`src/rtl/ldm_stm_sequencer_pkg.sv`:
```
// Shared types and helpers for the LDM/STM block-transfer sequencer.
// Latency: n/a (declarations only).
// Backpressure: n/a.
package ldm_stm_sequencer_pkg;

    typedef enum logic [1:0] {
        IDLE = 2'd0,
        XFER = 2'd1,
        WB   = 2'd2,
        DONE = 2'd3
    } seqState_t;

    localparam int         WORD_BYTES = 4;
    localparam logic [3:0] PC_IDX     = 4'd15;

    // Number of registers named in a 16-entry register list.
    function automatic logic [4:0] popCount16(input logic [15:0] list);
        logic [4:0] cnt;
        cnt = '0;
        for (int i = 0; i < 16; i++) begin
            cnt = cnt + {4'd0, list[i]};
        end
        return cnt;
    endfunction

endpackage

```
`src/rtl/ldm_stm_sequencer_reg_list_scan.sv`:
```
// Lowest-set-bit priority encoder over the remaining register list.
// Latency: combinational.
// Backpressure: none; pure function of the list.
module ldm_stm_sequencer_reg_list_scan #(
    parameter int NREG = 16
) (
    input  logic [NREG-1:0] list,
    output logic [3:0]      index,
    output logic            valid,
    output logic            last
);

    localparam logic [NREG-1:0] ONE = NREG'(1);

    // Scan from the top so the lowest set bit is the one that sticks.
    always_comb begin
        index = '0;
        for (int i = NREG - 1; i >= 0; i--) begin
            if (list[i]) begin
                index = i[3:0];
            end
        end
    end

    assign valid = |list;
    // Removing the lowest set bit leaves nothing -> exactly one bit set.
    assign last  = valid && ((list & (list - ONE)) == '0);

endmodule

```
`src/rtl/ldm_stm_sequencer.sv`:
```
// LDM/STM sequencer: walks a register list, one memory access per register, optional base writeback.
// Latency: n accesses + optional writeback cycle + one done cycle after start.
// Backpressure: each access holds mem_req/mem_addr until mem_ack; no timeout; start ignored while busy.
module ldm_stm_sequencer
    import ldm_stm_sequencer_pkg::*;
#(
    parameter int DATA_W = 32,
    parameter int NREG   = 16
) (
    input  logic              clk,
    input  logic              reset,
    input  logic              start,
    input  logic              is_load,
    input  logic              pre_index,
    input  logic              up,
    input  logic              wback,
    input  logic [3:0]        base_reg,
    input  logic [DATA_W-1:0] base_val,
    input  logic [NREG-1:0]   reg_list,
    output logic [3:0]        rf_read_reg,
    input  logic [DATA_W-1:0] rf_read_data,
    output logic [3:0]        rf_write_dest,
    output logic              rf_write_en,
    output logic [DATA_W-1:0] rf_write_data,
    output logic              mem_req,
    output logic              mem_we,
    output logic [DATA_W-1:0] mem_addr,
    output logic [DATA_W-1:0] mem_wdata,
    input  logic              mem_ack,
    input  logic [DATA_W-1:0] mem_rdata,
    output logic              busy,
    output logic              done,
    output logic              pc_loaded
);

    localparam logic [DATA_W-1:0] WORD_STEP = DATA_W'(WORD_BYTES);
    localparam logic [NREG-1:0]   LIST_ONE  = NREG'(1);

    seqState_t         state, nextState;
    logic [NREG-1:0]   listRem;
    logic [DATA_W-1:0] curAddr;
    logic [DATA_W-1:0] finalAddr;
    logic              isLoadQ;
    logic              wbackQ;
    logic              skipWb;
    logic [3:0]        baseRegQ;

    logic [3:0]        curIdx;
    logic              curValid;
    logic              curLast;

    logic [4:0]        nRegs;
    logic [DATA_W-1:0] span;
    logic [DATA_W-1:0] startAddr;
    logic [DATA_W-1:0] finalAddrD;

    ldm_stm_sequencer_reg_list_scan #(.NREG(NREG)) u_scan (
        .list  (listRem),
        .index (curIdx),
        .valid (curValid),
        .last  (curLast)
    );

    // Block address range: transfers always go lowest register to lowest address.
    always_comb begin
        nRegs      = popCount16(reg_list);
        span       = DATA_W'(nRegs) * WORD_STEP;
        if (up) begin
            startAddr  = base_val + (pre_index ? WORD_STEP : '0);
            finalAddrD = base_val + span;
        end else begin
            startAddr  = base_val - span + (pre_index ? '0 : WORD_STEP);
            finalAddrD = base_val - span;
        end
    end

    // State register plus request capture and per-access list/address advance.
    always_ff @(posedge clk) begin
        if (reset) begin
            state     <= IDLE;
            listRem   <= '0;
            curAddr   <= '0;
            finalAddr <= '0;
            isLoadQ   <= 1'b0;
            wbackQ    <= 1'b0;
            skipWb    <= 1'b0;
            baseRegQ  <= '0;
        end else begin
            state <= nextState;
            case (state)
                IDLE: begin
                    if (start) begin
                        listRem   <= reg_list;
                        curAddr   <= startAddr;
                        finalAddr <= finalAddrD;
                        isLoadQ   <= is_load;
                        wbackQ    <= wback;
                        baseRegQ  <= base_reg;
                        // A loaded base register beats the writeback value.
                        skipWb    <= is_load && reg_list[base_reg];
                    end
                end
                XFER: begin
                    if (mem_ack) begin
                        listRem <= listRem & (listRem - LIST_ONE);
                        curAddr <= curAddr + WORD_STEP;
                    end
                end
                default: ;
            endcase
        end
    end

    // Next state and all outputs; register/memory writes are squashed while reset is high.
    always_comb begin
        nextState     = state;
        rf_read_reg   = '0;
        rf_write_dest = '0;
        rf_write_en   = 1'b0;
        rf_write_data = '0;
        mem_req       = 1'b0;
        mem_we        = 1'b0;
        mem_addr      = '0;
        mem_wdata     = '0;
        busy          = 1'b1;
        done          = 1'b0;
        pc_loaded     = 1'b0;
        case (state)
            IDLE: begin
                busy = 1'b0;
                if (start) begin
                    nextState = (reg_list != '0) ? XFER : DONE;
                end
            end
            XFER: begin
                mem_req  = curValid;
                mem_addr = curAddr;
                mem_we   = !isLoadQ;
                if (!isLoadQ) begin
                    rf_read_reg = curIdx;
                    mem_wdata   = rf_read_data;
                end
                if (mem_ack) begin
                    if (isLoadQ) begin
                        rf_write_en   = 1'b1;
                        rf_write_dest = curIdx;
                        rf_write_data = mem_rdata;
                        pc_loaded     = (curIdx == PC_IDX);
                    end
                    if (curLast) begin
                        nextState = wbackQ ? WB : DONE;
                    end
                end
            end
            WB: begin
                if (!skipWb) begin
                    rf_write_en   = 1'b1;
                    rf_write_dest = baseRegQ;
                    rf_write_data = finalAddr;
                end
                nextState = DONE;
            end
            DONE: begin
                done      = 1'b1;
                nextState = IDLE;
            end
            default: nextState = IDLE;
        endcase
        if (reset) begin
            rf_write_en = 1'b0;
            mem_req     = 1'b0;
            mem_we      = 1'b0;
            pc_loaded   = 1'b0;
        end
    end

endmodule

```
`config.mk`:
```
export PLATFORM = asap7
export DESIGN_NAME = ldm_stm_sequencer
export DESIGN_NICKNAME = d
export VERILOG_FILES = /design/src/rtl/ldm_stm_sequencer_pkg.sv /design/src/rtl/ldm_stm_sequencer_reg_list_scan.sv /design/src/rtl/ldm_stm_sequencer.sv
export SDC_FILE = /design/constraint.sdc
export NUM_CORES = 1
export LEC_CHECK = 0
export ABC_AREA = 1
export BUFFER_PORTS_ARGS = -buffer_cell BUFx2_ASAP7_75t_R
export CORE_MARGIN = 2
export CORE_UTILIZATION = 53
export CORNER = BC
export CTS_BUF_LIST = BUFx2_ASAP7_75t_R
export DETAILED_ROUTE_END_ITERATION = 6
export PLACE_DENSITY_LB_ADDON = 0.05
export REMOVE_ABC_BUFFERS = 1
export SLEW_MARGIN = 10
export SYNTH_ARGS = -nofsm -noshare
export SYNTH_HDL_FRONTEND = slang
export SYNTH_HIERARCHICAL = 1
export SYNTH_MINIMUM_KEEP_SIZE = 0
export SYNTH_SLANG_ARGS = --single-unit
export TNS_END_PERCENT = 20
```
`constraint.sdc`:
```
# times in ps, capacitances in fF
create_clock -name clk -period 650 [get_ports clk]
set_input_delay 65 -clock clk [delete_from_list [all_inputs] [get_ports clk]]
set_output_delay 65 -clock clk [all_outputs]
set_load 1 [all_outputs]
```
======== After elaboration in Yosys (flattened, before gate mapping) ========
Index checks and enable logic that the tools add are counted.
word-level totals
  flip-flop bits (word level) ............. 89
  bits of input ports ..................... 124
  output and inout bits ................... 110
  logic and storage cells ................. 111
operators by class
  $add $sub $neg .......................... 21
  order comparisons ....................... 1
  equality and inequality tests ........... 7
  mux-type cells .......................... 62
  bitwise operators ....................... 1
  reductions and logical operators ........ 11
operators with widths
  operator                 count
  $mux W32                 10
  $pmux W32 S2             2
  $mux W4                  21
  $add A32 B3 Y32          2
  $add A5 B1 Y5            11
  $add A32 B3 Y32 const B  1
  $add A32 B7 Y32          1
  $mux W16                 2
  $pmux W16 S2             1
  $sub A32 B7 Y32          1
  $and A16 B16 Y16         1
  $logic_not A16 Y1        1
  $mux W1                  16
  $reduce_bool A16 Y1      1
  $reduce_or A16 Y1        1
  $sub A16 B1 Y16 const B  1
  $mux W2                  4
  $pmux W2 S4              1
  $pmux W4 S2              1
  $mux W3                  2
  $ne A2 B2 Y1 const B     3
  $reduce_and A3 Y1        2
  $add A4 B1 Y5            1
  $lt A4 B5 Y1 const B     1
  13 further kinds         15

======== Logic depth before layout (Yosys ltp) ========
Gate-level depths: netlist of the first run.
  depth in word-level cells ............... 21
  depth in mapped cells ................... 29
  gate-level depth less buffers ........... 29

======== Modules after synthesis ========
Netlist of the first run, hierarchy kept.
modules (own cells, without submodules)
  module                           times used  cells an instance  area an instance (µm²)  seq. area each (µm²)
  ldm_stm_sequencer                1           1444               154.286                 25.952
  ldm_stm_sequencer_reg_list_scan  1           70                 6.634                   0.000

======== Least setup slack after synthesis of the first run ========
Ideal clock, no wire load.
  kind .................................... input to register
  start point ............................. input reg_list[7]
  end point ............................... register curAddr[23]
  setup time .............................. 11.2 ps
  arrival time ............................ 718.0 ps
  required time ........................... 638.8 ps
  slack ................................... -79.2 ps
  cell stages on the path ................. 28
  buffers on the path ..................... 0
  path through ............................ INVx1 FAx1 INVx1 FAx1 INVx1 FAx1 INVx1 FAx1 NAND2x1 FAx1 FAx1 INVx1 FAx1 FAx1 INVx1 AND2x2 INVx1 NOR2x1 OAI21x1 NOR2x2 NAND2x2 INVx2 NAND3x1 NOR2x2 XOR2x2 NOR2x1 OAI21x1 AOI21x1
between the ends
  cells in the longest elaborated chain, start to end .. 14
RTL lines
  item                         RTL line                     text
  from (decl)                  ldm_stm_sequencer.sv:19      input logic [NREG-1:0] reg_list,
  $add A5 B1 Y5 (9 in series)  ldm_stm_sequencer_pkg.sv:21  cnt = cnt + {4'd0, list[i]};
  $sub A32 B7 Y32              ldm_stm_sequencer.sv:72      startAddr = base_val - span + (pre_index ? '0 : WORD_STEP);
  $add A32 B3 Y32              ldm_stm_sequencer.sv:72
  $mux W32                     ldm_stm_sequencer.sv:68      if (up) begin
  $mux W32                     ldm_stm_sequencer.sv:92      if (start) begin
  $pmux W32 S2                 ldm_stm_sequencer.sv:90      case (state)
  to (signal assigned)         ldm_stm_sequencer.sv:94      curAddr <= startAddr;
  to (signal assigned)         ldm_stm_sequencer.sv:106     curAddr <= curAddr + WORD_STEP;
  to (decl)                    ldm_stm_sequencer.sv:41      logic [DATA_W-1:0] curAddr;
No other way between the ends. The select of a mux whose other input is x is not followed.
A chain may end at the register's enable or synchronous reset.

======== Final worst setup path of the first run ========
  start point ............................. input reg_list[0]
  end point ............................... register curAddr[25]
between the ends
  cells in the longest elaborated chain, start to end .. 20
RTL lines
  item                          RTL line
  $add A1 B1 Y2                 ldm_stm_sequencer_pkg.sv:21
  $add A2 B1 Y3                 ldm_stm_sequencer_pkg.sv:21
  $add A3 B1 Y4                 ldm_stm_sequencer_pkg.sv:21
  $add A4 B1 Y5                 ldm_stm_sequencer_pkg.sv:21
  $add A5 B1 Y5 (11 in series)  ldm_stm_sequencer_pkg.sv:21
  $sub A32 B7 Y32               ldm_stm_sequencer.sv:72
  $add A32 B3 Y32               ldm_stm_sequencer.sv:72
  $mux W32                      ldm_stm_sequencer.sv:68
  $mux W32                      ldm_stm_sequencer.sv:92
  $pmux W32 S2                  ldm_stm_sequencer.sv:90
No other way between the ends. The select of a mux whose other input is x is not followed.

==> run metrics, run 1 <==
hpwl dp=3800 µm; initial DRC count=278; H-tree levels=3; Die Y=21.4 µm; Synth Area per Inst=0.106 µm²; critical path startpoint category=input pin; Top FF cell, synth=DFFHQNx1; Post-Syn Instances=1,514; slew margin rel.=29.4%; core area=295 µm²; GRT Total Usage=12.2%; status=finished, final reports clean; Worst R2R Start=state[0]; # IOs=234; M2 WL=1800 µm; RD Place Congestion=0.636; row count=63; PwrDens=6960 mW/mm²; M4 WL post-DR=713 µm; Yosys top cell area share=16.1%; total gr overflow=0; max-cap violation count=0; die width=21.4 µm; crit path kind=input pin to flop; Crit. End Element=flop; Reg clk slew, reported paths=42 ps; Hold Path Stages=2; Final setup viols=0; routed vias=14,565; Fmax=1590 MHz; die area=459 µm²; final hold viol count=0; Clock Path Buffers=2; maximum vdd drop=3.60 mV; clock root cell=BUFx2; final antenna diode count=0; Setup crit end=curAddr[25]; first-pass GRT wire length=7160 µm; share of cells above drive strength 1=35.8%; Combinational Power Share=68.7%; highest-count cells in the layout ignoring fill and taps=BUFx2 (242), INVx1 (226), AND3x1 (167); min Tclk post-route=631 ps; R2R setup slack=248 ps; sequential area share after synthesis=16.1%; cts hold-fix bufs=0; commonest non-fill, non-tap cell in the layout=BUFx2; Hold WC Path Type=input pin to flop; fin area=186 µm²; #FFs+latches synth=89; Post-Route WL=4810 µm; share of flip-flops with an asynchronous set or reset=0%; worst-margin pin slew=226 ps; total power=1.30 mW; wire per inst=2.53 µm; hold slack final=19.6 ps; Final nets=1,910; CP max stage delay=48 ps; Setup Skew=6.71 ps; leading area contributor after synthesis=DFFHQNx1; pre-CTS WS=-36.0 ps; vias in the first global route=12,884; final setup margin=19.2 ps; crit path max fanout=4; TritonRoute pass-1 iters=4; Int Pwr=0.711 mW; CTS Sinks=89; worst skew pair latency=58 ps; most used cell, CP=FAx1; Sequential Power Share=21.8%; r2r endpoint=listRem[3]; Sw Ratio=45.1%; reg2reg path depth=8; Initial Utilization=54.6%; routed wl M3=2160 µm; Leakage=118 nW; Critical Path RT=692 ps; CTS buffer count=9; start point of the critical path=reg_list[0]; Final TNS setup=0 ps; Via density=7.66; Clk network pwr share=9.5%; Mapped Area=161 µm²; Detail Route Antenna Nets=0; period utilization=97.0%; CTS tree=built; max-slew violations=0; DR DRC count=0; synth warn=33; Area Growth Syn to Fin=15.7%; slowest CP cell=FAx1; P_sw=0.585 mW; largest net degree at the start of global routing=61; arrival time worst endpoint=673 ps; DP Area=184 µm²; Unique masters post-synth=39; Synth area leaders=DFFHQNx1 (16%), AND3x1 (9.1%), AO21x1 (9.0%); # port buffers=233
==> timing repair <==
action,CTS,global route
resized for setup,0,0
setup buffers,0,4
endpoints found under the setup margin,0,3
==> how the worst min path moves through the flow <==
stage / start / endpoint / slack, ps
after global placement: listRem[15] / listRem[15] / 42
after detailed placement: finalAddr[18] / finalAddr[18] / 42
after floorplan: curAddr[12] / curAddr[12] / 40
final: wback / wbackQ / 20
after global routing: wback / wbackQ / 14
after CTS: wback / wbackQ / 17
==> kinds of logic after synthesis <==
family / count (synthesis) / share of synthesized area, %
AO/OA/AOI/OAI: 467 / 31.0
XOR/XNOR: 84 / 8.40
adder cells (fa/ha/maj): 17 / 2.11
flip-flops: 89 / 16.1
buffers and inverters: 328 / 10.7
AND/OR/NAND/NOR: 529 / 31.7
==> through the flow <==
step / instances / util, %
CTS: 1897 / 63.0
global route: 1901 / 63.2
finish: 1901 / 63.2
floorplan: 1419 / -
detailed placement: 1881 / 62.4
global placement: 1881 / 62.4
==> critical path: cells and delay by family <==
family / cells / cell delay, ps
XOR/XNOR: 1 / 30
adder cells (fa/ha/maj): 7 / 245
buffers and inverters: 9 / 143
AND/OR/NAND/NOR: 8 / 125
AO/OA/AOI/OAI: 5 / 56
==> sequential cells by signal, indices dropped and copies added, names as in the netlist <==
name	count
state	2
baseRegQ	4
wbackQ	1
curAddr	32
finalAddr	32
skipWb	1
isLoadQ	1
listRem	16
==> layout make-up <==
| cell class | instances | area (µm²) |
|---|---|---|
| clock inverter | 7 | 1.37 |
| inverter | 233 | 10.3 |
| tap | 126 | 3.67 |
| multi-input combinational | 1097 | 118 |
| sequential | 89 | 26.0 |
| clock buffer | 9 | 0.656 |
| fill | 1812 | 109 |
| timing repair buffer | 340 | 26.5 |
==> cell usage after synthesis (3+ instances only) <==
| master | instances |
|---|---|
| OA21x2 | 89 |
| AND2x2 | 67 |
| NAND2x2 | 13 |
| XOR2x2 | 73 |
| AOI211x1 | 4 |
| FAx1 | 16 |
| NAND2x1 | 99 |
| NOR2x1 | 105 |
| AOI221x1 | 12 |
| BUFx2 | 94 |
| AND4x1 | 13 |
| AO21x1 | 165 |
| INVx1 | 227 |
| AO32x1 | 41 |
| NOR3x1 | 10 |
| AOI21x1 | 94 |
| NOR2x2 | 14 |
| OAI21x1 | 54 |
| INVx2 | 5 |
| DFFHQNx1 | 89 |
| AND3x1 | 167 |
| XOR2x1 | 3 |
| NAND3x1 | 21 |
| XNOR2x2 | 8 |
| AND5x1 | 12 |
==> power groups by stage <==
stage / logic [mW] / clock network, mW / registers (mW)
6_report: 0.890 / 0.123 / 0.282
5_1_grt: 0.929 / 0.130 / 0.284
4_1_cts: 0.885 / 0.124 / 0.282
3_5_place_dp: 0.880 / 0 / 0.289
3_3_place_gp: 0.878 / 0 / 0.289
2_1_floorplan: 0.667 / 0 / 0.289
==> routing by layer <==
layer  part of all wire [%]  GRT usage, %
M4                       15          4.19
M5                      2.8          2.40
M7                        0             0
M6                        0             0
M3                       45          23.3
M2                       37          29.5
(Power assumes the default switching activity.)
==> inputs of run 2 (changes only) <==
BUFFER_PORTS_ARGS = -buffer_cell BUFx4_ASAP7_75t_R   (was -buffer_cell BUFx2_ASAP7_75t_R)
CORE_UTILIZATION = 59   (was 53)
clock period = 610 ps   (was 650 ps; I/O delays follow)
==> run metrics, run 2 (synthesized netlist as in run 1, its figures left out) <==
status=finished, final reports clean; crit path kind=input pin to flop; Hold WC Path Type=input pin to flop; final hold viol count=0 (unchanged); crit path max fanout=5 (+1); multi-input logic area=119 µm² (+0.98%); Hold Path Stages=2 (unchanged); worst-margin pin slew=206 ps (-20.2 ps); worst skew pair latency=54 ps (-4 ps); first-pass GRT wire length=7050 µm (-1.5%); Worst Hold End=baseRegQ[3]; slew margin rel.=35.7% (+6.3 points); Area Growth Syn to Fin=22.5%; Int Pwr=0.826 mW (+16%); maximum vdd drop=4.66 mV (+29%); period utilization=99.1%; GRT Total Usage=13.1% (+0.84 points); min Tclk post-route=605 ps; largest net degree at the start of global routing=62 (+1.6%); Post-Layout Cell Count=1,932 (+1.6%); row count=60 (-4.8%); Reg area=26.0 µm² (unchanged); final core occ=74.1% (+11 points); die area=421 µm² (-8.3%); Combinational Power Share=71.5% (+2.8 points); CTS buffer count=9 (unchanged); max-cap violation count=0 (unchanged); Setup Skew=7.64 ps (+0.932 ps); hpwl dp=3680 µm (-3.1%); highest-count cells in the layout ignoring fill and taps=BUFx4 (224), INVx1 (216), AND3x1 (165), AO21x1 (165), BUFx3 (141); hold slack final=26.5 ps (+6.86 ps); Crit. End Element=flop; RD Place Congestion=0.651 (+2.4%); Post-Route WL=4690 µm (-2.5%); initial DRC count=313 (+13%); hold_sp=base_reg[3]; cts hold-fix bufs=0 (unchanged); TritonRoute pass-1 iters=4 (unchanged); Sw Ratio=43.2% (-1.9 points); Final setup viols=0 (unchanged); Clock Path Buffers=2 (unchanged); R2R setup slack=235 ps (-13 ps); placed cell count=1,895 (+0.74%); wire per inst=2.43 µm (-4.0%); H-tree levels=3 (unchanged); # IOs=234 (unchanged); clock root cell=BUFx2; Sequential Power Share=20.6% (-1.2 points); commonest non-fill, non-tap cell in the layout=BUFx4; CTS Sinks=89 (unchanged); max-slew violations=0 (unchanged); arrival time worst endpoint=646 ps (-27 ps); Die Y=20.5 µm (-4.2%); Leakage=131 nW (+11%); DR DRC count=0 (unchanged); Fmax=1650 MHz; die width=20.5 µm (-4.2%); vias in the first global route=13,141 (+2.0%); Fillers=1,513 (-17%); critical path startpoint category=input pin; Final nets=1,948 (+2.0%); Clk network pwr share=7.9% (-1.6 points); total gr overflow=0 (unchanged); Initial Utilization=60.5% (+5.9 points); total power=1.46 mW (+12%); # port buffers=233 (unchanged); final antenna diode count=0 (unchanged); share of cells above drive strength 1=38.6% (+2.8 points); DP Area=192 µm² (+4.5%); fin area=197 µm² (+5.9%); Final TNS setup=0 ps (unchanged); unrepaired setup endpoints after global routing=yes; pre-CTS WS=-74.4 ps (-38.4 ps); r2r endpoint=curAddr[31]; Via density=7.61 (-0.62%); final setup margin=5.23 ps (-14.0 ps); Reg clk slew, reported paths=37 ps (-5 ps); P_sw=0.629 mW (+7.6%); Detail Route Antenna Nets=0 (unchanged); Worst R2R Start=curAddr[3]; PwrDens=7380 mW/mm² (+6.1%); core area=266 µm² (-9.8%); routed vias=14,710 (+1.0%); reg2reg path depth=14 (+6); CTS tree=built; Critical Path RT=651 ps (-41 ps); leading registers by flop count=curAddr (32), finalAddr (32), listRem (16)
## run 2: worst max-delay path by stage
stage | from | endpoint | cells past startpoint
floorplan | reg_list[7] | curAddr[18] | 27
global placement | reg_list[7] | curAddr[23] | 30
CTS | reg_list[5] | curAddr[18] | 30
finish | reg_list[11] | curAddr[22] | 28
global route | reg_list[7] | curAddr[22] | 30
detailed placement | reg_list[7] | curAddr[26] | 30
## run 2: what timing repair did
| action | in CTS | in global routing |
|---|---|---|
| setup buffers | 13 | 9 |
| gates cloned | 0 | 0 |
| gates resized for setup | 18 | 31 |
| pin swaps | 41 | 41 |
| setup endpoints to repair | 23 | 25 |
## run 2: area by class of cell
type	count	share of cell area, %
multi-input cells	1097	60.3
clock inverters	5	0.207
inverters	233	5.35
repair buffers	378	18.8
clock buffers	10	0.370
well taps	120	1.77
flip-flops and latches	89	13.2
## run 2: per-layer routing
layer	routed length (µm)	part of all wire (%)	global-route usage [%]	vias to the layer above
M7	0	0	0	-
M6	0	0	0	0
M5	166	3.5	2.70	0
M4	710	15	4.24	120
M3	2140	46	25.7	1159
M2	1680	36	31.0	7805
M1	-	-	-	5626
## run 2: power by group through the flow
stage	Combinational (mW)	Clock (mW)	Sequential [mW]
floorplan	0.711	0	0.308
global placement	0.984	0	0.308
detailed placement	0.992	0	0.308
CTS	1.02	0.116	0.300
global route	1.08	0.121	0.303
finish	1.04	0.114	0.300
## run 2: critical path, stage by stage
cell	delay, ps
BUFx12f	10
FAx1	42
FAx1	49
INVx1	16
FAx1	40
INVx1	14
FAx1	32
BUFx3	19
NAND2x2	9
FAx1	30
BUFx3	20
FAx1	17
INVx1	12
FAx1	29
FAx1	30
AOI21x1	24
NOR2x2	19
NAND2x1	15
INVx1	10
NAND2x1	12
XOR2x2	32
OAI21x1	13
NOR2x1	19
NAND3x2	14
XOR2x1	22
NOR2x1	10
OAI21x1	9
AOI21x1	11
